This run uses the ASAP7 PDK with modified .lib files. The gates' delay, capacitance and power values were changed, so the results differ from those of the original ASAP7. The other PDK files (.lef, .gds, wire RC) are unchanged.

File: src/rtl/risc_datapath_if.sv
// Control-unit <-> execution-datapath bus: instruction issue, results, flags and debug read.
interface risc_datapath_if #(
  parameter int unsigned DATA_W = 16,
  parameter int unsigned ADDR_W = 3
);
  logic              start;
  logic              ready;
  logic [3:0]        opcode;
  logic [1:0]        src_sel;
  logic [ADDR_W-1:0] rs0;
  logic [ADDR_W-1:0] rs1;
  logic [ADDR_W-1:0] rd0;
  logic [ADDR_W-1:0] rd1;
  logic              we0;
  logic              we1;
  logic [DATA_W-1:0] imm_val;
  logic [DATA_W-1:0] data_in;
  logic [DATA_W-1:0] result_0;
  logic [DATA_W-1:0] result_1;
  logic [3:0]        flags;
  logic              done;
  logic              err;
  logic [ADDR_W-1:0] dbg_addr;
  logic [DATA_W-1:0] dbg_data;

  modport master (
    output start, opcode, src_sel, rs0, rs1, rd0, rd1, we0, we1, imm_val, data_in, dbg_addr,
    input  ready, result_0, result_1, flags, done, err, dbg_data
  );

  modport slave (
    input  start, opcode, src_sel, rs0, rs1, rd0, rd1, we0, we1, imm_val, data_in, dbg_addr,
    output ready, result_0, result_1, flags, done, err, dbg_data
  );
endinterface

File: src/rtl/risc_datapath.sv
// Multi-cycle execution datapath: register file, dual-result ALU, writeback mux, start/done handshake.
module risc_datapath #(
  parameter int unsigned DATA_W     = 16,
  parameter int unsigned NREGS      = 8,
  parameter int unsigned MUL_CYCLES = 2,
  parameter bit          ZERO_R0    = 1'b1
) (
  input  logic           clk,
  input  logic           rst,
  risc_datapath_if.slave bus
);
  localparam int unsigned ADDR_W = $clog2(NREGS);
  localparam int unsigned SH_W   = $clog2(DATA_W);
  localparam int unsigned PW     = 2 * DATA_W;
  localparam int unsigned CNT_W  = (MUL_CYCLES > 1) ? $clog2(MUL_CYCLES) : 1;

  localparam logic [3:0] OP_ADD = 4'd0;
  localparam logic [3:0] OP_SUB = 4'd1;
  localparam logic [3:0] OP_AND = 4'd2;
  localparam logic [3:0] OP_OR  = 4'd3;
  localparam logic [3:0] OP_XOR = 4'd4;
  localparam logic [3:0] OP_NOT = 4'd5;
  localparam logic [3:0] OP_SHL = 4'd6;
  localparam logic [3:0] OP_SHR = 4'd7;
  localparam logic [3:0] OP_MUL = 4'd8;
  localparam logic [3:0] OP_PAS = 4'd9;

  localparam logic [1:0] SRC_ALU = 2'd0;
  localparam logic [1:0] SRC_DIN = 2'd1;
  localparam logic [1:0] SRC_RS0 = 2'd2;

  typedef enum logic [1:0] {S_IDLE, S_RD, S_EX, S_WB} state_t;

  state_t            state;
  logic [DATA_W-1:0] regs [NREGS];
  logic [3:0]        op_q;
  logic [1:0]        src_q;
  logic [ADDR_W-1:0] rs0_q, rs1_q, rd0_q, rd1_q;
  logic              we0_q, we1_q;
  logic [DATA_W-1:0] imm_q, din_q, op1_q, op2_q;
  logic [CNT_W-1:0]  cnt;
  logic [DATA_W-1:0] result_0_q, result_1_q;
  logic [3:0]        flags_q;
  logic              done_q, err_q;

  logic [DATA_W-1:0] alu_lo, alu_hi, wb_val;
  logic              alu_c, alu_v, illegal;
  logic [DATA_W:0]   add_full, sub_full, shl_full, shr_full;
  logic [PW-1:0]     prod;
  logic [SH_W-1:0]   amt;

  // R0 reads as zero when hardwired
  function automatic logic [DATA_W-1:0] rd_reg(input logic [ADDR_W-1:0] a);
    return (ZERO_R0 && (a == '0)) ? '0 : regs[a];
  endfunction

  // R0 writes are dropped when hardwired
  function automatic logic wr_ok(input logic [ADDR_W-1:0] a);
    return !(ZERO_R0 && (a == '0));
  endfunction

  assign bus.ready    = (state == S_IDLE);
  assign bus.result_0 = result_0_q;
  assign bus.result_1 = result_1_q;
  assign bus.flags    = flags_q;
  assign bus.done     = done_q;
  assign bus.err      = err_q;
  assign bus.dbg_data = rd_reg(bus.dbg_addr);

  // ALU on latched operands plus writeback source selection
  always_comb begin
    amt      = op2_q[SH_W-1:0];
    add_full = {1'b0, op1_q} + {1'b0, op2_q};
    sub_full = {1'b0, op1_q} - {1'b0, op2_q};
    shl_full = {1'b0, op1_q} << amt;
    shr_full = {op1_q, 1'b0} >> amt;
    prod     = PW'(op1_q) * PW'(op2_q);
    alu_lo   = '0;
    alu_hi   = '0;
    alu_c    = 1'b0;
    alu_v    = 1'b0;
    illegal  = 1'b0;
    case (op_q)
      OP_ADD: begin
        alu_lo = add_full[DATA_W-1:0];
        alu_c  = add_full[DATA_W];
        alu_v  = (op1_q[DATA_W-1] == op2_q[DATA_W-1]) && (alu_lo[DATA_W-1] != op1_q[DATA_W-1]);
      end
      OP_SUB: begin
        alu_lo = sub_full[DATA_W-1:0];
        alu_c  = sub_full[DATA_W];
        alu_v  = (op1_q[DATA_W-1] != op2_q[DATA_W-1]) && (alu_lo[DATA_W-1] != op1_q[DATA_W-1]);
      end
      OP_AND: alu_lo = op1_q & op2_q;
      OP_OR:  alu_lo = op1_q | op2_q;
      OP_XOR: alu_lo = op1_q ^ op2_q;
      OP_NOT: alu_lo = ~op1_q;
      OP_SHL: begin
        alu_lo = shl_full[DATA_W-1:0];
        alu_c  = shl_full[DATA_W];
      end
      OP_SHR: begin
        alu_lo = shr_full[DATA_W:1];
        alu_c  = shr_full[0];
      end
      OP_MUL: begin
        alu_lo = prod[DATA_W-1:0];
        alu_hi = prod[PW-1:DATA_W];
        alu_c  = |alu_hi;
      end
      OP_PAS: alu_lo = op2_q;
      default: illegal = 1'b1;
    endcase
    case (src_q)
      SRC_ALU: wb_val = alu_lo;
      SRC_DIN: wb_val = din_q;
      SRC_RS0: wb_val = op1_q;
      default: wb_val = imm_q;
    endcase
  end

  // Control FSM, operand latches, register file and committed outputs
  always_ff @(posedge clk) begin
    if (rst) begin
      state      <= S_IDLE;
      op_q       <= '0;
      src_q      <= '0;
      rs0_q      <= '0;
      rs1_q      <= '0;
      rd0_q      <= '0;
      rd1_q      <= '0;
      we0_q      <= 1'b0;
      we1_q      <= 1'b0;
      imm_q      <= '0;
      din_q      <= '0;
      op1_q      <= '0;
      op2_q      <= '0;
      cnt        <= '0;
      result_0_q <= '0;
      result_1_q <= '0;
      flags_q    <= '0;
      done_q     <= 1'b0;
      err_q      <= 1'b0;
      for (int i = 0; i < int'(NREGS); i++) regs[i] <= '0;
    end else begin
      done_q <= 1'b0;
      err_q  <= 1'b0;
      case (state)
        S_IDLE: begin
          if (bus.start) begin
            op_q  <= bus.opcode;
            src_q <= bus.src_sel;
            rs0_q <= bus.rs0;
            rs1_q <= bus.rs1;
            rd0_q <= bus.rd0;
            rd1_q <= bus.rd1;
            we0_q <= bus.we0;
            we1_q <= bus.we1;
            imm_q <= bus.imm_val;
            state <= S_RD;
          end
        end
        S_RD: begin
          op1_q <= rd_reg(rs0_q);
          op2_q <= rd_reg(rs1_q);
          din_q <= bus.data_in;
          // Only an ALU-sourced MUL occupies EX for more than one cycle
          cnt   <= (op_q == OP_MUL && src_q == SRC_ALU) ? CNT_W'(MUL_CYCLES - 1) : '0;
          state <= S_EX;
        end
        S_EX: begin
          if (cnt == '0) state <= S_WB;
          else           cnt   <= cnt - 1'b1;
        end
        S_WB: begin
          state  <= S_IDLE;
          done_q <= 1'b1;
          err_q  <= illegal;
          if (!illegal) begin
            if (src_q == SRC_ALU) begin
              result_1_q <= alu_hi;
              flags_q    <= {alu_v, alu_c, alu_lo[DATA_W-1], (alu_lo == '0)};
              if (we1_q && op_q == OP_MUL && wr_ok(rd1_q)) regs[rd1_q] <= alu_hi;
            end
            // Port 0 is written last so it wins when rd0 == rd1
            if (we0_q && wr_ok(rd0_q)) regs[rd0_q] <= wb_val;
            result_0_q <= wb_val;
          end
        end
        default: state <= S_IDLE;
      endcase
    end
  end
endmodule

File: src/flat_wrapper.sv
// flat-port wrapper written by rule: the top's interface ports become plain ports
module risc_datapath_flat 
#(
  parameter int unsigned DATA_W     = 16,
  parameter int unsigned NREGS      = 8,
  parameter int unsigned MUL_CYCLES = 2,
  parameter bit          ZERO_R0    = 1'b1
)
  (clk, rst, bus_start, bus_opcode, bus_src_sel, bus_rs0, bus_rs1, bus_rd0, bus_rd1, bus_we0, bus_we1, bus_imm_val, bus_data_in, bus_dbg_addr, bus_ready, bus_result_0, bus_result_1, bus_flags, bus_done, bus_err, bus_dbg_data);
  risc_datapath_if #(.DATA_W(DATA_W), .ADDR_W((3))) bus_i ();
  input  logic clk;
  input  logic rst;
  input wire logic [$bits(bus_i.start)-1:0] bus_start;
  input wire logic [$bits(bus_i.opcode)-1:0] bus_opcode;
  input wire logic [$bits(bus_i.src_sel)-1:0] bus_src_sel;
  input wire logic [$bits(bus_i.rs0)-1:0] bus_rs0;
  input wire logic [$bits(bus_i.rs1)-1:0] bus_rs1;
  input wire logic [$bits(bus_i.rd0)-1:0] bus_rd0;
  input wire logic [$bits(bus_i.rd1)-1:0] bus_rd1;
  input wire logic [$bits(bus_i.we0)-1:0] bus_we0;
  input wire logic [$bits(bus_i.we1)-1:0] bus_we1;
  input wire logic [$bits(bus_i.imm_val)-1:0] bus_imm_val;
  input wire logic [$bits(bus_i.data_in)-1:0] bus_data_in;
  input wire logic [$bits(bus_i.dbg_addr)-1:0] bus_dbg_addr;
  output wire logic [$bits(bus_i.ready)-1:0] bus_ready;
  output wire logic [$bits(bus_i.result_0)-1:0] bus_result_0;
  output wire logic [$bits(bus_i.result_1)-1:0] bus_result_1;
  output wire logic [$bits(bus_i.flags)-1:0] bus_flags;
  output wire logic [$bits(bus_i.done)-1:0] bus_done;
  output wire logic [$bits(bus_i.err)-1:0] bus_err;
  output wire logic [$bits(bus_i.dbg_data)-1:0] bus_dbg_data;
  assign bus_i.start = bus_start;
  assign bus_i.opcode = bus_opcode;
  assign bus_i.src_sel = bus_src_sel;
  assign bus_i.rs0 = bus_rs0;
  assign bus_i.rs1 = bus_rs1;
  assign bus_i.rd0 = bus_rd0;
  assign bus_i.rd1 = bus_rd1;
  assign bus_i.we0 = bus_we0;
  assign bus_i.we1 = bus_we1;
  assign bus_i.imm_val = bus_imm_val;
  assign bus_i.data_in = bus_data_in;
  assign bus_i.dbg_addr = bus_dbg_addr;
  assign bus_ready = bus_i.ready;
  assign bus_result_0 = bus_i.result_0;
  assign bus_result_1 = bus_i.result_1;
  assign bus_flags = bus_i.flags;
  assign bus_done = bus_i.done;
  assign bus_err = bus_i.err;
  assign bus_dbg_data = bus_i.dbg_data;
  risc_datapath #(.DATA_W(DATA_W), .NREGS(NREGS), .MUL_CYCLES(MUL_CYCLES), .ZERO_R0(ZERO_R0)) u_core (.clk(clk), .rst(rst), .bus(bus_i));
endmodule
File: config.mk
export PLATFORM = asap7
export DESIGN_NAME = risc_datapath_flat
export DESIGN_NICKNAME = d
export VERILOG_FILES = /design/src/rtl/risc_datapath_if.sv /design/src/rtl/risc_datapath.sv /design/src/flat_wrapper.sv
export SDC_FILE = /design/constraint.sdc
export NUM_CORES = 1
export LEC_CHECK = 0
export BUFFER_PORTS_ARGS = -buffer_cell BUFx2_ASAP7_75t_R
export CAP_MARGIN = 10
export CORE_MARGIN = 1
export CORE_UTILIZATION = 66
export CORNER = TC
export CTS_CLUSTER_DIAMETER = 15
export DETAILED_ROUTE_END_ITERATION = 10
export PLACE_DENSITY_LB_ADDON = 0.12
export SYNTH_ARGS = -nofsm -noshare
export SYNTH_HDL_FRONTEND = slang
export SYNTH_SLANG_ARGS = --single-unit
export TC_NLDM_LIB_FILES = /design/modified/asap7sc7p5t_AO_RVT_TT_nldm_211120.lib /design/modified/asap7sc7p5t_INVBUF_RVT_TT_nldm_220122.lib /design/modified/asap7sc7p5t_OA_RVT_TT_nldm_211120.lib /design/modified/asap7sc7p5t_SIMPLE_RVT_TT_nldm_211120.lib /design/modified/asap7sc7p5t_SEQ_RVT_TT_nldm_220123.lib
File: constraint.sdc
# times in ps, capacitances in fF
create_clock -name clk -period 2580 [get_ports clk]
set_input_delay 516 -clock clk [delete_from_list [all_inputs] [get_ports clk]]
set_output_delay 516 -clock clk [all_outputs]
set_load 2 [all_outputs]
File: asap7_excerpts/config.mk
# Excerpt of asap7/config.mk
# The design's config.mk overrides what is set with ?=.
export DONT_USE_CELLS          = *x1p*_ASAP7* *xp*_ASAP7*
export DONT_USE_CELLS          += SDF* ICG*
export IO_PLACER_H             ?= M4
export IO_PLACER_V             ?= M5
export PLACE_DENSITY ?= 0.60
export MIN_ROUTING_LAYER       ?= M2
export MIN_CLK_ROUTING_LAYER   ?= M4
export MAX_ROUTING_LAYER       ?= M7
File: asap7_excerpts/tech.lef
# Excerpt of asap7/lef/asap7_tech_1x_201209.lef
LAYER M2
  TYPE ROUTING ;
  DIRECTION HORIZONTAL ;
  WIDTH 0.018 ;
  PITCH 0.045 0.036 ;
END M2
LAYER M3
  TYPE ROUTING ;
  DIRECTION VERTICAL ;
  PITCH 0.036 ;
  WIDTH 0.018 ;
END M3
LAYER M4
  TYPE ROUTING ;
  DIRECTION HORIZONTAL ;
  PITCH 0.048 ;
  WIDTH 0.024 ;
END M4
LAYER M5
  TYPE ROUTING ;
  DIRECTION VERTICAL ;
  PITCH 0.048 ;
  WIDTH 0.024 ;
END M5
LAYER M6
  TYPE ROUTING ;
  DIRECTION HORIZONTAL ;
  PITCH 0.064 ;
  WIDTH 0.032 ;
END M6
LAYER M7
  TYPE ROUTING ;
  DIRECTION VERTICAL ;
  PITCH 0.064 ;
  WIDTH 0.032 ;
  TYPE ROUTING ;
  DIRECTION VERTICAL ;
END M7
# Excerpt of asap7/lef/asap7sc7p5t_28_R_1x_220121a.lef
SITE asap7sc7p5t
  CLASS CORE ;
  SIZE 0.054 BY 0.270 ;
END asap7sc7p5t
File: asap7_excerpts/setRC.tcl
# Excerpt of asap7/setRC.tcl
# Resistance in kohm and capacitance in fF, per um of wire. Final timing uses extracted values instead.
set_layer_rc -layer M2 -resistance 4.62311E-02 -capacitance 1.84542E-01
set_layer_rc -layer M3 -resistance 3.63251E-02 -capacitance 1.53955E-01
set_layer_rc -layer M4 -resistance 2.03083E-02 -capacitance 1.89434E-01
set_layer_rc -layer M5 -resistance 1.93005E-02 -capacitance 1.71593E-01
set_layer_rc -layer M6 -resistance 1.18619E-02 -capacitance 1.76146E-01
set_layer_rc -layer M7 -resistance 1.25311E-02 -capacitance 1.47030E-01
set_wire_rc -signal -resistance 3.23151E-02 -capacitance 1.73323E-01
set_wire_rc -clock -resistance 5.13971E-02 -capacitance 1.44549E-01
File: asap7_excerpts/modified/cells.lib
/* modified .lib: these are not the original PDK's values */
/* An excerpt, not the whole library; the values are the modified ones that the flow read. Cells:
   for some kinds of gate, the type with the most total area after synthesis (run 1). It also covers
   part of the worst setup path after synthesis (run 1). Some of that path's arcs have their delay
   table, with only the index points near the path's slews and loads. Where several tables fit an
   arc's edges, the slowest sets its delay; tables that set no delay on this path are left out. The
   other tables are samples, cut to their first index points. Units and nominal conditions, the same
   in each file, are given once. Everything else is left out. */
/* /design/modified/asap7sc7p5t_AO_RVT_TT_nldm_211120.lib (modified) */
library (asap7sc7p5t_AO_RVT_TT_nldm_211120) {
  delay_model : table_lookup;
  capacitive_load_unit (1,ff);
  leakage_power_unit : "1pW";
  time_unit : "1ps";
  voltage_unit : "1V";
  input_threshold_pct_fall : 50;
  input_threshold_pct_rise : 50;
  nom_voltage : 0.7;
  output_threshold_pct_fall : 50;
  output_threshold_pct_rise : 50;
  slew_lower_threshold_pct_fall : 10;
  slew_lower_threshold_pct_rise : 10;
  slew_upper_threshold_pct_fall : 90;
  slew_upper_threshold_pct_rise : 90;
  lu_table_template (delay_template_7x7_x1) {
    variable_1 : input_net_transition;
    variable_2 : total_output_net_capacitance;
  }
  cell (AO211x2_ASAP7_75t_R) {
    area : 0.23328;
    pin (Y) {
      direction : output;
      function : "(A1 * A2) + (B) + (C)";
      max_capacitance : 92.16;
      timing () {
        related_pin : "C";
        timing_sense : positive_unate;
        timing_type : combinational;
        when : "(A1 * !A2 * !B)";
        cell_rise (delay_template_7x7_x1) {
          index_1 ("10, 20");
          index_2 ("2.88, 5.76");
          values ( \
            "36.845, 45.607", \
            "41.5849, 50.3427" \
          );
        }
      }
    }
    pin (A1) {
      direction : input;
      capacitance : 0.886559;
    }
    pin (A2) {
      direction : input;
      capacitance : 0.835342;
    }
    pin (B) {
      direction : input;
      capacitance : 0.803731;
    }
    pin (C) {
      direction : input;
      capacitance : 0.842672;
    }
  }
  cell (AO21x1_ASAP7_75t_R) {
    area : 0.08748;
    leakage_power () {
      value : 117.693;
    }
    pin (Y) {
      direction : output;
      function : "(A1 * A2) + (B)";
      max_capacitance : 46.08;
    }
    pin (A1) {
      direction : input;
      capacitance : 0.544905;
    }
    pin (A2) {
      direction : input;
      capacitance : 0.55862;
    }
    pin (B) {
      direction : input;
      capacitance : 0.559322;
    }
  }
}
/* /design/modified/asap7sc7p5t_INVBUF_RVT_TT_nldm_220122.lib (modified) */
library (asap7sc7p5t_INVBUF_RVT_TT_nldm_211120) {
  lu_table_template (delay_template_7x7_x1) {
    variable_1 : input_net_transition;
    variable_2 : total_output_net_capacitance;
  }
  cell (BUFx2_ASAP7_75t_R) {
    area : 0.0729;
    leakage_power () {
      value : 155.526;
    }
    pin (Y) {
      direction : output;
      function : "A";
      max_capacitance : 92.16;
      timing () {
        related_pin : "A";
        timing_sense : positive_unate;
        timing_type : combinational;
        cell_rise (delay_template_7x7_x1) {
          index_1 ("10, 20, 40");
          index_2 ("5.76, 11.52");
          values ( \
            "26.1104, 36.6973", \
            "29.0123, 39.5967", \
            "34.1531, 44.7827" \
          );
        }
      }
    }
    pin (A) {
      direction : input;
      capacitance : 0.630449;
    }
  }
  cell (INVx1_ASAP7_75t_R) {
    area : 0.04374;
    leakage_power () {
      value : 30.1837;
    }
    pin (Y) {
      direction : output;
      function : "!A";
      max_capacitance : 46.08;
      timing () {
        related_pin : "A";
        timing_sense : negative_unate;
        timing_type : combinational;
        cell_rise (delay_template_7x7_x1) {
          index_1 ("20, 40");
          index_2 ("1.44, 2.88");
          values ( \
            "14.8105, 20.5297", \
            "20.0776, 27.389" \
          );
        }
      }
    }
    pin (A) {
      direction : input;
      capacitance : 0.700519;
    }
  }
}
/* /design/modified/asap7sc7p5t_OA_RVT_TT_nldm_211120.lib (modified) */
library (asap7sc7p5t_OA_RVT_TT_nldm_211120) {
  lu_table_template (delay_template_7x7_x1) {
    variable_1 : input_net_transition;
    variable_2 : total_output_net_capacitance;
  }
  cell (OA211x2_ASAP7_75t_R) {
    area : 0.11664;
    leakage_power () {
      value : 128.341;
    }
    pin (Y) {
      direction : output;
      function : "(A1 * B * C) + (A2 * B * C)";
      max_capacitance : 92.16;
      timing () {
        related_pin : "A1";
        timing_sense : positive_unate;
        timing_type : combinational;
        cell_rise (delay_template_7x7_x1) {
          index_1 ("5, 10, 20");
          index_2 ("1.44, 2.88");
          values ( \
            "34.6454, 40.1591", \
            "36.5011, 42.0216", \
            "40.5771, 46.0777" \
          );
        }
      }
    }
    pin (A1) {
      direction : input;
      capacitance : 0.522258;
    }
    pin (A2) {
      direction : input;
      capacitance : 0.553092;
    }
    pin (B) {
      direction : input;
      capacitance : 0.421379;
    }
    pin (C) {
      direction : input;
      capacitance : 0.432766;
    }
  }
}
/* /design/modified/asap7sc7p5t_SIMPLE_RVT_TT_nldm_211120.lib (modified) */
library (asap7sc7p5t_SIMPLE_RVT_TT_nldm_211120) {
  lu_table_template (delay_template_7x7_x1) {
    variable_1 : input_net_transition;
    variable_2 : total_output_net_capacitance;
  }
  power_lut_template (power_template_7x7_x1) {
    variable_1 : input_transition_time;
    variable_2 : total_output_net_capacitance;
  }
  cell (AND2x2_ASAP7_75t_R) {
    area : 0.08748;
    leakage_power () {
      value : 140.799;
    }
    pin (Y) {
      direction : output;
      function : "(A * B)";
      max_capacitance : 92.16;
      timing () {
        related_pin : "B";
        timing_sense : positive_unate;
        timing_type : combinational;
        cell_rise (delay_template_7x7_x1) {
          index_1 ("20, 40");
          index_2 ("2.88, 5.76");
          values ( \
            "37.6297, 46.1829", \
            "44.6786, 53.3302" \
          );
        }
      }
    }
    pin (A) {
      direction : input;
      capacitance : 0.584824;
    }
    pin (B) {
      direction : input;
      capacitance : 0.63685;
    }
  }
  cell (FAx1_ASAP7_75t_R) {
    area : 0.20412;
    leakage_power () {
      value : 190.97;
    }
    pin (CON) {
      direction : output;
      function : "(!A * !B) + (!A * !CI) + (!B * !CI)";
      max_capacitance : 46.08;
      internal_power () {
        related_pin : "CI";
        when : "(!A * B)";
        rise_power (power_template_7x7_x1) {
          index_1 ("5, 10, 20");
          index_2 ("0.72, 1.44, 2.88");
          values ( \
            "0.275963, 0.277035, 0.27805", \
            "0.274011, 0.274955, 0.276203", \
            "0.268055, 0.270916, 0.272686" \
          );
        }
      }
    }
    pin (SN) {
      direction : output;
      function : "(A * B * !CI) + (A * !B * CI) + (!A * B * CI) + (!A * !B * !CI)";
      max_capacitance : 46.08;
      timing () {
        related_pin : "CON";
        timing_sense : negative_unate;
        timing_type : combinational_fall;
        when : "(A * B * !CI)";
        cell_fall (delay_template_7x7_x1) {
          index_1 ("40, 80, 160");
          index_2 ("0.72, 1.44");
          values ( \
            "24.3212, 30.8222", \
            "31.6823, 40.6292", \
            "40.9772, 53.1465" \
          );
        }
      }
    }
    pin (A) {
      direction : input;
      capacitance : 2.53947;
    }
    pin (B) {
      direction : input;
      capacitance : 2.77543;
    }
    pin (CI) {
      direction : input;
      capacitance : 2.0773;
    }
  }
  cell (NAND2x1_ASAP7_75t_R) {
    area : 0.08748;
    leakage_power () {
      value : 93.0602;
    }
    pin (Y) {
      direction : output;
      function : "(!A) + (!B)";
      max_capacitance : 46.08;
      timing () {
        related_pin : "B";
        timing_sense : negative_unate;
        timing_type : combinational;
        cell_rise (delay_template_7x7_x1) {
          index_1 ("10, 20");
          index_2 ("0.72, 1.44, 2.88");
          values ( \
            "9.1458, 11.8517, 17.1381", \
            "11.9776, 15.1019, 20.3864" \
          );
        }
      }
    }
    pin (A) {
      direction : input;
      capacitance : 1.03969;
    }
    pin (B) {
      direction : input;
      capacitance : 1.03985;
    }
  }
  cell (NOR2x1_ASAP7_75t_R) {
    area : 0.08748;
    leakage_power () {
      value : 51.6996;
    }
    pin (Y) {
      direction : output;
      function : "(!A * !B)";
      max_capacitance : 46.08;
      timing () {
        related_pin : "B";
        timing_sense : negative_unate;
        timing_type : combinational;
        cell_fall (delay_template_7x7_x1) {
          index_1 ("40, 80, 160");
          index_2 ("1.44, 2.88");
          values ( \
            "19.1829, 25.6802", \
            "25.4413, 34.4023", \
            "34.1544, 46.3459" \
          );
        }
      }
      internal_power () {
        related_pin : "B";
        rise_power (power_template_7x7_x1) {
          index_1 ("5, 10, 20");
          index_2 ("0.72, 1.44");
          values ( \
            "0.298786, 0.304642", \
            "0.289314, 0.298324", \
            "0.282809, 0.28761" \
          );
        }
      }
    }
    pin (A) {
      direction : input;
      capacitance : 1.04141;
    }
    pin (B) {
      direction : input;
      capacitance : 1.05787;
    }
  }
  cell (OR3x1_ASAP7_75t_R) {
    area : 0.08748;
    leakage_power () {
      value : 90.8836;
    }
    pin (Y) {
      direction : output;
      function : "(A) + (B) + (C)";
      max_capacitance : 46.08;
    }
    pin (A) {
      direction : input;
      capacitance : 0.597424;
    }
    pin (B) {
      direction : input;
      capacitance : 0.558593;
    }
    pin (C) {
      direction : input;
      capacitance : 0.558881;
    }
  }
  cell (OR5x1_ASAP7_75t_R) {
    area : 0.11664;
    pin (Y) {
      direction : output;
      function : "(A) + (B) + (C) + (D) + (E)";
      max_capacitance : 46.08;
      timing () {
        related_pin : "B";
        timing_sense : positive_unate;
        timing_type : combinational;
        cell_rise (delay_template_7x7_x1) {
          index_1 ("5, 10, 20, 40");
          index_2 ("0.72, 1.44, 2.88");
          values ( \
            "15.9527, 18.9116, 24.3773", \
            "17.5793, 20.5395, 26.0153", \
            "20.721, 23.6632, 29.1252", \
            "25.779, 28.7646, 34.2802" \
          );
        }
      }
    }
    pin (A) {
      direction : input;
      capacitance : 0.521828;
    }
    pin (B) {
      direction : input;
      capacitance : 0.474364;
    }
    pin (C) {
      direction : input;
      capacitance : 0.472686;
    }
    pin (D) {
      direction : input;
      capacitance : 0.473322;
    }
    pin (E) {
      direction : input;
      capacitance : 0.511003;
    }
  }
  cell (XNOR2x2_ASAP7_75t_R) {
    area : 0.16038;
    leakage_power () {
      value : 212.883;
    }
    pin (Y) {
      direction : output;
      function : "(A * B) + (!A * !B)";
      max_capacitance : 92.16;
      timing () {
        related_pin : "A";
        timing_sense : positive_unate;
        timing_type : combinational;
        when : "B";
        cell_rise (delay_template_7x7_x1) {
          index_1 ("5, 10");
          index_2 ("1.44, 2.88");
          values ( \
            "22.1207, 25.8538", \
            "23.287, 27.0197" \
          );
        }
      }
    }
    pin (A) {
      direction : input;
      capacitance : 1.30336;
    }
    pin (B) {
      direction : input;
      capacitance : 1.26007;
    }
  }
}
/* /design/modified/asap7sc7p5t_SEQ_RVT_TT_nldm_220123.lib (modified) */
library (asap7sc7p5t_SEQ_RVT_TT_nldm_220123) {
  lu_table_template (delay_template_7x7) {
    variable_1 : input_net_transition;
    variable_2 : total_output_net_capacitance;
  }
  power_lut_template (passive_power_template_7x1) {
    variable_1 : input_transition_time;
  }
  cell (DFFHQNx1_ASAP7_75t_R) {
    area : 0.2916;
    leakage_power () {
      value : 202.169;
    }
    pin (QN) {
      direction : output;
      function : "IQN";
      max_capacitance : 46.08;
      timing () {
        related_pin : "CLK";
        timing_sense : non_unate;
        timing_type : rising_edge;
        cell_rise (delay_template_7x7) {
          index_1 ("5, 10");
          index_2 ("0.72, 1.44");
          values ( \
            "65.171, 71.9443", \
            "67.5697, 74.3507" \
          );
        }
      }
    }
    pin (CLK) {
      direction : input;
      capacitance : 0.66463;
      internal_power () {
        when : "(!D * !QN)";
        fall_power (passive_power_template_7x1) {
          index_1 ("5, 10, 20");
          values ( \
            "0.482023, 0.47914, 0.474185" \
          );
        }
      }
    }
    pin (D) {
      direction : input;
      capacitance : 0.782351;
    }
    ff (IQN,IQNN) {
      clocked_on : "CLK";
      next_state : "!D";
    }
  }
}
Results with the modified .lib:
* The excerpt's cells in the synthesized netlist (run 1)
Instances and area:
- DFFHQNx1 | count 243, area 70.859 µm²
- FAx1 | count 192, area 39.191 µm²
- NOR2x1 | count 370, area 32.368 µm²
- OA211x2 | count 256, area 29.860 µm²
- INVx1 | count 526, area 23.007 µm²
- AO21x1 | count 241, area 21.083 µm²
- BUFx2 | count 268, area 19.537 µm²
- NAND2x1 | count 193, area 16.884 µm²
- XNOR2x2 | count 101, area 16.198 µm²
- OR3x1 | count 169, area 14.784 µm²
- AND2x2 | count 131, area 11.460 µm²
- OR5x1 | count 12, area 1.400 µm²
- AO211x2 | count 4, area 0.933 µm²
- types not in the excerpt (35) | count 790, area 97.336 µm²
- all cells | count 3496, area 394.899 µm²

* Cell delays on the worst setup path before layout (run 1)
No wires, ideal clock.
Launch: path type reg-to-reg, launch clock arrival 0.0 ps
Arc by arc:
- DFFHQNx1 | arc CLK to QN, transitions rise to rise, input transition 0.0 ps, output load 0.63 fF, cell delay 61.9 ps
- BUFx2 | arc A to Y, transitions rise to rise, input transition 23.7 ps, output load 6.43 fF, cell delay 31.2 ps
- BUFx2 | arc A to Y, transitions rise to rise, input transition 29.4 ps, output load 6.14 fF, cell delay 32.1 ps
- BUFx2 | arc A to Y, transitions rise to rise, input transition 28.3 ps, output load 6.31 fF, cell delay 32.2 ps
- BUFx2 | arc A to Y, transitions rise to rise, input transition 29.0 ps, output load 5.99 fF, cell delay 31.7 ps
- BUFx2 | arc A to Y, transitions rise to rise, input transition 27.7 ps, output load 7.61 fF, cell delay 34.4 ps
- BUFx2 | arc A to Y, transitions rise to rise, input transition 34.1 ps, output load 10.58 fF, cell delay 41.5 ps
- NOR2x1 | arc B to Y, transitions rise to fall, input transition 45.9 ps, output load 2.08 fF, cell delay 23.1 ps
- FAx1 | arc CI to CON, transitions fall to rise, input transition 25.1 ps, output load 2.13 fF, cell delay 48.0 ps
- FAx1 | arc CON to SN, transitions rise to fall, input transition 76.9 ps, output load 0.70 fF, cell delay 30.9 ps
- INVx1 | arc A to Y, transitions fall to rise, input transition 38.9 ps, output load 2.53 fF, cell delay 25.3 ps
- FAx1 | arc A to CON, transitions rise to fall, input transition 30.2 ps, output load 0.70 fF, cell delay 27.5 ps
- (+9 left out)
- FAx1 | arc B to SN, transitions rise to fall, input transition 31.1 ps, output load 3.38 fF, cell delay 126.1 ps
- OR2x2 | arc B to Y, transitions fall to fall, input transition 96.6 ps, output load 1.33 fF, cell delay 40.3 ps
- MAJx2 | arc C to Y, transitions fall to fall, input transition 12.8 ps, output load 1.94 fF, cell delay 40.9 ps
- MAJx2 | arc C to Y, transitions fall to fall, input transition 21.0 ps, output load 1.04 fF, cell delay 41.1 ps
- NAND2x1 | arc B to Y, transitions fall to rise, input transition 18.8 ps, output load 0.95 fF, cell delay 12.6 ps
- AO21x1 | arc A2 to Y, transitions rise to rise, input transition 15.2 ps, output load 0.84 fF, cell delay 28.4 ps
- AO211x2 | arc C to Y, transitions rise to rise, input transition 17.3 ps, output load 3.26 fF, cell delay 41.5 ps
- AND3x1 | arc B to Y, transitions rise to rise, input transition 30.8 ps, output load 0.46 fF, cell delay 36.9 ps
- OR5x1 | arc B to Y, transitions rise to rise, input transition 15.8 ps, output load 0.62 fF, cell delay 19.0 ps
- AND5x1 | arc A to Y, transitions rise to rise, input transition 10.3 ps, output load 1.18 fF, cell delay 51.1 ps
- AND2x2 | arc B to Y, transitions rise to rise, input transition 28.1 ps, output load 3.91 fF, cell delay 43.5 ps
- AO221x1 | arc B1 to Y, transitions rise to rise, input transition 30.7 ps, output load 0.78 fF, cell delay 43.1 ps
At the end point: arrival time 1273.5 ps, required time 2550.3 ps, path slack 1276.8 ps

Results with the modified .lib:
==> results of run 1 <==
[worst min-delay path, cell delays in order (launching register included)]
cell and delay [ps]:
DFFHQNx1 73, OA22x2 32, OAI21x1 11
[kinds of logic (layout without fill, tap and decap cells)]
logic type | after synthesis | in the layout | synth area share
adder cells (fa/ha/maj) | 238 | 238 | 0.115
XOR/XNOR | 157 | 157 | 0.0638
AND/OR/NAND/NOR | 1050 | 1050 | 0.239
AO/OA/AOI/OAI | 1002 | 1002 | 0.292
buffers and inverters | 806 | 710 | 0.111
flip-flops | 243 | 243 | 0.179
[area by class of cell]
type / instances / area, um2
clock inverter: 6 / 0.539
timing repair buffer: 157 / 12.1
multi-input combinational: 2447 / 280
sequential: 243 / 71.4
clock buffer: 18 / 4.62
fill: 3223 / 196
tap: 180 / 5.25
inverter: 529 / 23.3
[report_power, final]
| group | switching [W] | internal (W) |
|---|---|---|
| sequential | 0.00000793 | 0.000100 |
| combinational | 0.0000644 | 0.0000457 |
| clock | 0.0000509 | 0.0000363 |
| total | 0.000123 | 0.000182 |
[routing by layer]
metal	GRT usage	up-vias	share of wire
M6	0	0	0.0012
M4	0.0537	449	0.16
M7	0	-	0
M5	0.0595	10	0.051
M2	0.392	17600	0.28
M1	-	11100	-
M3	0.401	3316	0.50
[state kept, by name, indices dropped and copies added (netlist names), 2 cells and up, named ones only]
signal / count
u_core.op_q: 4
u_core.rd0_q: 3
u_core.din_q: 16
u_core.rs1_q: 3
u_core.op1_q: 16
u_core.src_q: 2
u_core.rs0_q: 3
u_core.op2_q: 16
u_core.state: 2
u_core.regs: 112
u_core.bus.result_0: 16
u_core.imm_q: 16
u_core.bus.result_1: 16
u_core.rd1_q: 3
u_core.bus.flags: 4
[how the worst max path moves through the flow]
stage | startpoint | end | depth (start not counted)
5_1_grt | u_core.op2_q[2]$_SDFFE_PP0P_ | u_core.regs[2][15]$_DFFE_PP_ | 20
2_1_floorplan | u_core.op2_q[2]$_SDFFE_PP0P_ | u_core.regs[5][14]$_DFFE_PP_ | 29
3_5_place_dp | bus_dbg_addr[0] | bus_dbg_data[15] | 6
4_1_cts | bus_dbg_addr[0] | bus_dbg_data[15] | 6
6_report | bus_dbg_addr[0] | bus_dbg_data[13] | 6
3_3_place_gp | bus_dbg_addr[0] | bus_dbg_data[15] | 6
[per-stage QoR]
| step | cell area, um2 | hold WS (ps) | instances | power (W) | utilization |
|---|---|---|---|---|---|
| 4_1_cts | 397 | 96.9 | 3580 | 0.000303 | 0.670 |
| 6_report | 397 | 96.1 | 3580 | 0.000306 | 0.670 |
| 3_5_place_dp | 392 | 94.6 | 3556 | 0.000220 | 0.661 |
| 5_1_grt | 397 | 101 | 3580 | 0.000311 | 0.670 |
| 3_3_place_gp | 392 | 95.1 | 3556 | 0.000219 | 0.661 |
| 2_1_floorplan | 395 | 94.8 | 3496 | 0.000206 | - |
[layout by cell type, fill, tap and decap left out, types with 32 or more instances in the layout]
cell / netlist / final
AND2x2: 131 / 131
AND3x1: 32 / 32
AO21x1: 241 / 241
AO221x1: 80 / 80
BUFx2: 268 / 114
BUFx3: 6 / 45
DFFHQNx1: 243 / 209
DFFHQNx2: 0 / 32
FAx1: 192 / 192
INVx1: 526 / 524
MAJx2: 46 / 46
NAND2x1: 193 / 193
NOR2x1: 370 / 370
OA211x2: 256 / 256
OA21x2: 198 / 198
OAI21x1: 49 / 49
OAI22x1: 62 / 62
OR2x2: 76 / 76
OR3x1: 169 / 169
XNOR2x2: 101 / 101
XOR2x2: 56 / 56
==> metrics.md, run 1 <==
| Metric | Value |
|---|---|
| Status | `finished clean` |
| Die extent in x | `26.5 um` |
| Worst setup SP type | `input port` |
| R2R Path Start | `u_core.op1_q[3]$_SDFFE_PP0P_` |
| Hold crit path type | `register to register` |
| Crit path kind | `input port to output port` |
| Synth Warn # | `1` |
| Drt pass-1 iters | `5` |
| Critical Path AT | `913 ps` |
| Buf/Inv on CP | `3` |
| H-tree depth | `1` |
| #FFs+latches synth | `243` |
| DIE AREA | `700 um2` |
| Worst Tran Pin Value | `254 ps` |
| Gr usage total | `0.187` |
| Top-area cell type share of the netlist area | `0.179` |
| R2R Setup Slk | `1167 ps` |
| M2 WL | `3200 um` |
| Peak VDD IR | `approximately 0.61 mV` |
| CP dominant cell by count | `BUFx2` |
| DPL Wire Length | `8050 um` |
| Share of cells above drive strength 1 | `0.334` |
| WL/cell | `3.14 um` |
| Cell Chain, Critical Path | `BUFx2, INVx2, AND2x2, AO221x1, OA21x2, BUFx2` |
| I/O pin total | `113` |
| Pre-CTS setup slack | `1162 ps` |
| Final Hold Fails | `0` |
| CP max stage delay | `117 ps` |
| WL final | `roughly 11,000 um` |
| Vias in the first global route | `29,000` |
| Top cells by count, synth | `526 x INVx1, 370 x NOR2x1, 268 x BUFx2` |
| CTS tree | `built` |
| CTS buffer count | `14` |
| R2R depth | `20` |
| Syn avg cell area | `0.113 um2` |
| Setup Viol. Count Final | `0` |
| M4 Routed Length | `1780 um` |
| Main synth FF type | `DFFHQNx1` |
| Pwr per Cell Area | `770 mW/mm2` |
| Starting Density | `0.666` |
| Clock latency on the worst-skew pair | `83 ps` |
| Post-layout nets | `~3,600` |
| Via count | `32,500` |
| Fin crit period | `about 1400 ps` |
| Largest net degree at the start of global routing | `75` |
| Sink Count | `243` |
| First-pass GRT wire length | `16,400 um` |
| Final GP Congestion | `0.650` |
| Die Ht | `26.5 um` |
| Layout Skew | `roughly 9.8 ps` |
| Clk buf depth | `3` |
| WHS Endpoint | `u_core.regs[3][8]$_DFFE_PP_` |
| Ranking of synthesized cells by area | `DFFHQNx1 18%, FAx1 9.9%, NOR2x1 8.2%, OA211x2 7.6%, INVx1 5.8%` |
| Asr flop ratio synth | `0` |
| Drt initial violations | `926` |
| Setup Fix Bufs, Post-CTS | `0` |
| Post-synthesis sequential area ratio | `0.179` |
| Buffers on Ports | `112` |
| Post-route ant nets | `0` |
| Period utilization | `0.554` |
| Worst hold stages | `2` |
| Worst Setup End Kind | `output port` |
| Area Growth Syn to Fin | `0.602%` |
| Fmax achieved | `0.700 GHz` |
| Setup_tns | `0 ps` |
| CTS clock-pin slew for the worst setup and hold paths | `20 ps` |
| Mapped cell area | `395 um2` |
| Fin. max-slew vios | `0` |
| # DRC | `0` |
| Synth Instances | `3,496` |
| Most common cell in the netlist | `INVx1` |
| GRT Residual Overflow | `0` |
| Critical path's top delay family | `buffers and inverters` |
| Hold buffers post-CTS | `0` |
| Critical Path RT | `2064 ps` |
| Resized cells post-CTS | `0` |
| Cell Rows | `90` |
| RSZ-0062 raised after global routing | `false` |
| Clk Tree Root Cell | `BUFx8` |
| Relative slew margins | `0.205` |
| Leakage power | `~350 nW` |
| Ant diodes | `0` |
| Core Area | `roughly 600 um2` |
| Worst hold start | `u_core.regs[3][8]$_DFFE_PP_` |
| Routed wl M3 | `approximately 5700 um` |
| Syn nets | `3,746` |
| Top cell type by total area after synthesis | `DFFHQNx1` |
| Worst path slowest cell | `INVx2` |
| DR vias/cell | `9.09` |
| Maxcap violations | `0` |
| FF-to-FF End | `u_core.regs[2][15]$_DFFE_PP_` |
| Setup ws final | `~1200 ps` |
| Worst-path maximum fanout | `49` |
| Netlist cell types | `48` |
(Power assumes the default switching activity.)
==> run 2: changes to the inputs <==
--- a/config.mk
+++ b/config.mk
@@ -8,7 +8,7 @@
 export BUFFER_PORTS_ARGS = -buffer_cell BUFx2_ASAP7_75t_R
 export CAP_MARGIN = 10
 export CORE_MARGIN = 1
-export CORE_UTILIZATION = 66
+export CORE_UTILIZATION = 64
 export CORNER = TC
 export CTS_CLUSTER_DIAMETER = 15
 export DETAILED_ROUTE_END_ITERATION = 10
==> constraint.sdc (replaced) <==
# times in ps, capacitances in fF
create_clock -name clk -period 1460 [get_ports clk]
set_input_delay 292 -clock clk [delete_from_list [all_inputs] [get_ports clk]]
set_output_delay 292 -clock clk [all_outputs]
set_load 2 [all_outputs]
Results with the modified .lib:
==> run 2 against run 1 <==
Compared with the run above: combinational power up 77%; clock-buffer cell count unchanged; hold slack better by 3.8 ps; critical path type is now register to register; largest power group unchanged.
==> metrics.md, run 2 (synthesized netlist as in run 1, its figures left out) <==
| Metric | Value |
|---|---|
| Status | `finished clean (unchanged)` |
| WL final | `11,700 um (was 11,200 um)` |
| Drt pass-1 iters | `4 (was 5)` |
| Cell Chain, Critical Path | `BUFx3, NOR2x1, INVx1, FAx1, FAx1, INVx1, FAx1, INVx1, FAx1, INVx1, FAx1, OAI21x1, AOI221x1, AOI21x1, AO31x2, AO21x1, AOI211x1, OR3x1, AOI211x1, NAND2x1, OAI22x1, AO21x1 (was BUFx2, INVx2, AND2x2, AO221x1, OA21x2, BUFx2)` |
| Starting Density | `0.648 (was 0.666)` |
| Worst hold stages | `2 (unchanged)` |
| CTS buffer count | `16 (was 14)` |
| Fin crit period | `around 1400 ps` |
| Setup Viol. Count Final | `0 (unchanged)` |
| Worst setup SP type | `register (was input port)` |
| Share of cells above drive strength 1 | `0.338 (was 0.334)` |
| CTS clock-pin slew for the worst setup and hold paths | `19 ps (was 20 ps)` |
| Resized cells post-CTS | `0 (unchanged)` |
| Leakage power | `355 nW (was 350 nW)` |
| Buffers on Ports | `112 (unchanged)` |
| Clk buf depth | `3 (unchanged)` |
| Ant diodes | `0 (unchanged)` |
| Drt initial violations | `951 (was 926)` |
| DPL Wire Length | `8500 um (was 8050 um)` |
| Layout Skew | `11.3 ps (was 9.75 ps)` |
| Post-route ant nets | `0 (unchanged)` |
| GRT Residual Overflow | `0 (unchanged)` |
| CP dominant cell by count | `FAx1 (was BUFx2)` |
| Clock latency on the worst-skew pair | `88 ps (was 83 ps)` |
| Largest net degree at the start of global routing | `74 (was 75)` |
| Fmax achieved | `0.737 GHz` |
| Area of the multi-input gates | `280 um2 (unchanged)` |
| Final std cells w/o fill | `3,600 (was 3,580)` |
| Hold crit path type | `register to register (unchanged)` |
| Via count | `32,700 (was 32,500)` |
| Vias in the first global route | `29,100 (was 29,000)` |
| Critical Path AT | `1419 ps (was 913 ps)` |
| Setup_tns | `0 ps (unchanged)` |
| CP max stage delay | `195 ps (was 117 ps)` |
| Die Ht | `26.8 um (was 26.5 um)` |
| Fill cell count | `3,326 (was 3,223)` |
| Sink Count | `243 (unchanged)` |
| Critical Path RT | `1523 ps (was 2064 ps)` |
| First-pass GRT wire length | `17,100 um (was 16,400 um)` |
| Final GP Congestion | `0.655 (was 0.650)` |
| Pwr per Cell Area | `1400 mW/mm2 (was 770 mW/mm2)` |
| Final Hold Fails | `0 (unchanged)` |
| Area Growth Syn to Fin | `1.27% (was 0.602%)` |
| H-tree depth | `1 (unchanged)` |
| Worst Setup End Kind | `register (was output port)` |
| Die extent in x | `26.8 um (was 26.5 um)` |
| Fin. max-slew vios | `0 (unchanged)` |
| Peak VDD IR | `1.12 mV (was 0.607 mV)` |
| Relative slew margins | `0.149 (was 0.205)` |
| Worst-path maximum fanout | `20 (was 49)` |
| Placed Instances | `3,572 (was 3,556)` |
| DR vias/cell | `9.09 (about the same)` |
| Worst path slowest cell | `FAx1 (was INVx2)` |
| Period utilization | `0.929` |
| Core Area | `609 um2 (was 593 um2)` |
| Hold buffers post-CTS | `0 (unchanged)` |
| Setup Fix Bufs, Post-CTS | `0 (unchanged)` |
| Cell Rows | `91 (was 90)` |
| I/O pin total | `113 (unchanged)` |
| Most frequent cells in the layout | `524 x INVx1, 370 x NOR2x1, 256 x OA211x2, 241 x AO21x1, 209 x DFFHQNx1 (unchanged)` |
| CTS tree | `built (unchanged)` |
| Clk Tree Root Cell | `BUFx8 (unchanged)` |
| RSZ-0062 raised after global routing | `false (unchanged)` |
| # DRC | `0 (unchanged)` |
| Crit path kind | `register to register (was input port to output port)` |
| Register Area | `71.4 um2 (unchanged)` |
| Post-layout nets | `3,658 (was 3,642)` |
| DIE AREA | `720 um2 (was 700 um2)` |
| Top reg by flops | `u_core.regs (unchanged)` |
| Max FFs per register | `112 (unchanged)` |
| Worst Tran Pin Value | `272 ps (was 254 ps)` |
| Gr usage total | `0.189 (was 0.187)` |
| WL/cell | `3.26 um (was 3.14 um)` |
| Maxcap violations | `0 (unchanged)` |
| R2R depth | `22 (was 20)` |
| Commonest non-fill, non-tap cell in the layout | `INVx1 (unchanged)` |
run 2: cell types whose count changed in the layout (fill, tap and decap cells not counted):
cell and delta:
BUFx16f +2, INVx2 +3, INVx4 -2, CKINVDCx8 +1, BUFx6f +1, BUFx3 +13, BUFx2 -2, CKINVDCx12 +1
INVx6 +1
run 2: cell type report:
type | count | area share
Multi-Input combinational cell | 2447 | 0.700
Sequential cell | 243 | 0.178
Inverter | 529 | 0.0583
Timing Repair Buffer | 171 | 0.0335
Tap cell | 182 | 0.0133
Clock buffer | 18 | 0.0128
Clock inverter | 10 | 0.00339
run 2: where the power goes:
part           switching [W]  total [W]  leakage (nW)  internal (W)
clock              0.0000995   0.000173          9.86     0.0000732
combinational       0.000113   0.000195           297     0.0000814
sequential         0.0000160   0.000194          48.8      0.000178
run 2: metrics by stage:
stage,hold WS [ps],instance area [um2],total power [W],setup slack [ps],utilization
floorplan,94.8,395,0.000363,157,-
global placement,98.9,393,0.000388,157,0.646
detailed placement,99.5,393,0.000390,133,0.646
CTS,100,400,0.000555,128,0.657
global route,103,400,0.000569,76.2,0.657
finish,99.9,400,0.000562,104,0.657
run 2: metal layers:
layer,track usage,vias up,routed length [um]
M7,0.000154,-,1
M6,0.000257,2,11
M5,0.0466,8,474
M4,0.0591,354,1960
M3,0.402,3298,5890
M2,0.409,17900,3390
M1,-,11200,-
run 2: critical path: cells and delay by family (launching register included):
family                     cells  cell delay (ps)
adders and majority gates      5              524
AOI/OAI and AO/OA              9              391
buffers and inverters          5              158
DFF                            1              125
and+or+nand+nor                3              119
run 2: worst paths after layout:
check | from | endpoint | slack [ps]
max | u_core.op1_q[14]$_SDFFE_PP0P_ | u_core.regs[7][12]$_DFFE_PP_ | 104
min | u_core.regs[7][8]$_DFFE_PP_ | u_core.regs[7][8]$_DFFE_PP_ | 100
max reg2reg | u_core.op1_q[14]$_SDFFE_PP0P_ | u_core.regs[7][12]$_DFFE_PP_ | 104
min reg2reg | u_core.regs[7][8]$_DFFE_PP_ | u_core.regs[7][8]$_DFFE_PP_ | 100
==> run 3: changes to the inputs <==
--- a/config.mk
+++ b/config.mk
@@ -7,8 +7,10 @@
 export LEC_CHECK = 0
 export BUFFER_PORTS_ARGS = -buffer_cell BUFx2_ASAP7_75t_R
 export CAP_MARGIN = 10
+export CELL_PAD_IN_SITES_DETAIL_PLACEMENT = 0
+export CELL_PAD_IN_SITES_GLOBAL_PLACEMENT = 1
 export CORE_MARGIN = 1
-export CORE_UTILIZATION = 64
+export CORE_UTILIZATION = 30
 export CORNER = TC
 export CTS_CLUSTER_DIAMETER = 15
 export DETAILED_ROUTE_END_ITERATION = 10
Results with the modified .lib:
==> run 3 against run 2 <==
Compared with the run above: hold slack better by 0.56 ps; clock-buffer cell count is 6 higher; combinational power is 6% higher; power is 8.1% higher; critical path type unchanged; largest power group is now clock.
==> metrics.md, run 3 (synthesized netlist as in run 1, its figures left out) <==
| Metric | Value |
|---|---|
| Status | `finished clean (unchanged)` |
| Critical Path RT | `1526 ps (was 1523 ps)` |
| Hold crit path type | `register to register (unchanged)` |
| Critical Path AT | `1405 ps (was 1419 ps)` |
| Core Area | `0.00131 mm2 (was 609 um2)` |
| Drt initial violations | `664 (was 951)` |
| Ant diodes | `0 (unchanged)` |
| Resized cells post-CTS | `0 (unchanged)` |
| Worst-path maximum fanout | `15 (was 20)` |
| Starting Density | `0.301 (was 0.648)` |
| Area Growth Syn to Fin | `3.55% (was 1.27%)` |
| WL final | `15,000 um (was 11,700 um)` |
| WL/cell | `3.98 um (was 3.26 um)` |
| DPL Wire Length | `11,100 um (was 8500 um)` |
| RSZ-0062 raised after global routing | `false (unchanged)` |
| Buf/Inv on CP | `5 (unchanged)` |
| First-pass GRT wire length | `20,600 um (was 17,100 um)` |
| CTS clock-pin slew for the worst setup and hold paths | `16 ps (was 19 ps)` |
| Maxcap violations | `0 (unchanged)` |
| Max FFs per register | `112 (unchanged)` |
| Cell Chain, Critical Path | `BUFx3, OR2x2, INVx1, FAx1, INVx1, FAx1, NOR2x1, FAx1, INVx1, FAx1, INVx1, FAx1, AO21x1, OR3x1, AO21x1, AND2x2, OA21x2, XNOR2x2, AO21x1, AOI221x1, AOI21x1, AO221x1 (was BUFx3, NOR2x1, INVx1, FAx1, FAx1, INVx1, FAx1, INVx1, FAx1, INVx1, FAx1, OAI21x1, AOI221x1, AOI21x1, AO31x2, AO21x1, AOI211x1, OR3x1, AOI211x1, NAND2x1, OAI22x1, AO21x1)` |
| DR vias/cell | `8.74 (was 9.09)` |
| Fin crit period | `1339 ps (was 1356 ps)` |
| Clk Tree Root Cell | `BUFx8 (unchanged)` |
| Critical path's top delay family | `adder cells (unchanged)` |
| M4 Routed Length | `1250 um (was 1960 um)` |
| Sink Count | `243 (unchanged)` |
| Post-layout nets | `3,681 (was 3,658)` |
| CP dominant cell by count | `FAx1 (unchanged)` |
| Via count | `33,000 (was 32,700)` |
| Setup Fix Bufs, Post-CTS | `0 (unchanged)` |
| CP max stage delay | `174 ps (was 195 ps)` |
| Routed wl M3 | `7530 um (was 5890 um)` |
| Most frequent cells in the layout | `524 x INVx1, 370 x NOR2x1, 256 x OA211x2, 241 x AO21x1, 208 x DFFHQNx1 (was 524 x INVx1, 370 x NOR2x1, 256 x OA211x2, 241 x AO21x1, 209 x DFFHQNx1)` |
| # DRC | `0 (unchanged)` |
| Post-route ant nets | `0 (unchanged)` |
| Setup_tns | `0 ps (unchanged)` |
| Crit path kind | `register to register (unchanged)` |
| Worst Tran Pin Value | `292 ps (was 272 ps)` |
| GRT Residual Overflow | `0 (unchanged)` |
| Share of cells above drive strength 1 | `0.343 (was 0.338)` |
| CTS tree | `built (unchanged)` |
| Commonest non-fill, non-tap cell in the layout | `INVx1 (unchanged)` |
| Worst Setup End Kind | `register (unchanged)` |
| Gr usage total | `0.118 (was 0.189)` |
| Largest net degree at the start of global routing | `74 (unchanged)` |
| Period utilization | `0.917 (was 0.929)` |
| Clock latency on the worst-skew pair | `94 ps (was 88 ps)` |
| H-tree depth | `1 (unchanged)` |
| Cell Rows | `134 (was 91)` |
| I/O pin total | `113 (unchanged)` |
| DIE AREA | `0.00147 mm2 (was 720 um2)` |
| Setup ws final | `121 ps (was 104 ps)` |
| Final GP Congestion | `0.609 (was 0.655)` |
| Worst setup SP type | `register (unchanged)` |
| Setup Viol. Count Final | `0 (unchanged)` |
| Layout Skew | `11.2 ps (was 11.3 ps)` |
| Buffers on Ports | `112 (unchanged)` |
| Leakage power | `364 nW (was 355 nW)` |
| Pwr per Cell Area | `1480 mW/mm2 (was 1400 mW/mm2)` |
| Die Ht | `38.3 um (was 26.8 um)` |
| CTS buffer count | `20 (was 16)` |
| Top reg by flops | `u_core.regs (unchanged)` |
| Worst path slowest cell | `FAx1 (unchanged)` |
| Die extent in x | `38.3 um (was 26.8 um)` |
| Fin. max-slew vios | `0 (unchanged)` |
| Drt pass-1 iters | `4 (unchanged)` |
| Pre-CTS setup slack | `127 ps (was 133 ps)` |
| Final Hold Fails | `0 (unchanged)` |
| Fmax achieved | `0.747 GHz (was 0.737 GHz)` |
| Vias in the first global route | `28,800 (was 29,100)` |
| Relative slew margins | `0.0865 (was 0.149)` |
| Peak VDD IR | `0.835 mV (was 1.12 mV)` |
| Hold buffers post-CTS | `0 (unchanged)` |
| M2 WL | `5900 um (was 3390 um)` |
| Clk buf depth | `3 (unchanged)` |
[run 3: cell types whose count changed in the layout (fill, tap and decap cells not counted), sizes merged]
| cell | previous run | this run |
|---|---|---|
| INV | 537 | 535 |
| BUF | 189 | 214 |
| CKINVDC | 2 | 4 |
[run 3: routing by layer]
| metal | global-route usage | up-vias |
|---|---|---|
| M7 | 0 | - |
| M6 | 0 | 0 |
| M5 | 0.0198 | 2 |
| M4 | 0.0287 | 199 |
| M3 | 0.251 | 2042 |
| M2 | 0.272 | 19600 |
| M1 | - | 11200 |
[run 3: final timing paths]
check                                                          from                             endpoint  slack, ps  depth (start not counted)
worst max register to register         u_core.op1_q[8]$_SDFFE_PP0P_         u_core.regs[1][15]$_DFFE_PP_        121                         22
worst min register to register  u_core.bus.result_0[9]$_SDFFE_PP0P_  u_core.bus.result_0[9]$_SDFFE_PP0P_        100                          2
worst min-delay path            u_core.bus.result_0[9]$_SDFFE_PP0P_  u_core.bus.result_0[9]$_SDFFE_PP0P_        100                          2
worst max-delay path                   u_core.op1_q[8]$_SDFFE_PP0P_         u_core.regs[1][15]$_DFFE_PP_        121                         22
[run 3: layout make-up]
cell class,instances,area [um2]
multi-input cells,2447,280
well taps,336,9.80
fillers,6352,902
clock buffers,24,6.60
clock inverters,10,2.23
flip-flops and latches,243,71.4
inverters,529,23.3
repair buffers,190,15.5
[run 3: worst reg2reg max path, stage by stage (launching register included)]
cell	delay (ps)
DFFHQNx2	151
BUFx3	52
OR2x2	33
INVx1	23
FAx1	62
INVx1	26
FAx1	106
NOR2x1	33
FAx1	63
INVx1	26
FAx1	65
INVx1	28
FAx1	174
AO21x1	69
OR3x1	35
AO21x1	34
AND2x2	33
OA21x2	35
XNOR2x2	29
AO21x1	33
AOI221x1	52
AOI21x1	78
AO221x1	74
[run 3: power by group]
| part | internal (W) | switching (W) |
|---|---|---|
| registers | 0.000178 | 0.0000135 |
| logic | 0.0000827 | 0.000123 |
| clock network | 0.0000950 | 0.000115 |
[run 3: through the flow]
stage                     utilization  hold slack, ps  total power, W  area (um2)  cells
final                           0.312             100        0.000607         409   3779
after global routing            0.312             103        0.000623         409   3779
after CTS                       0.312             100        0.000608         409   3779
after detailed placement        0.305             100        0.000402         400   3745
after global placement          0.305            98.1        0.000402         400   3745
after floorplan                     -            94.8        0.000363         395   3496
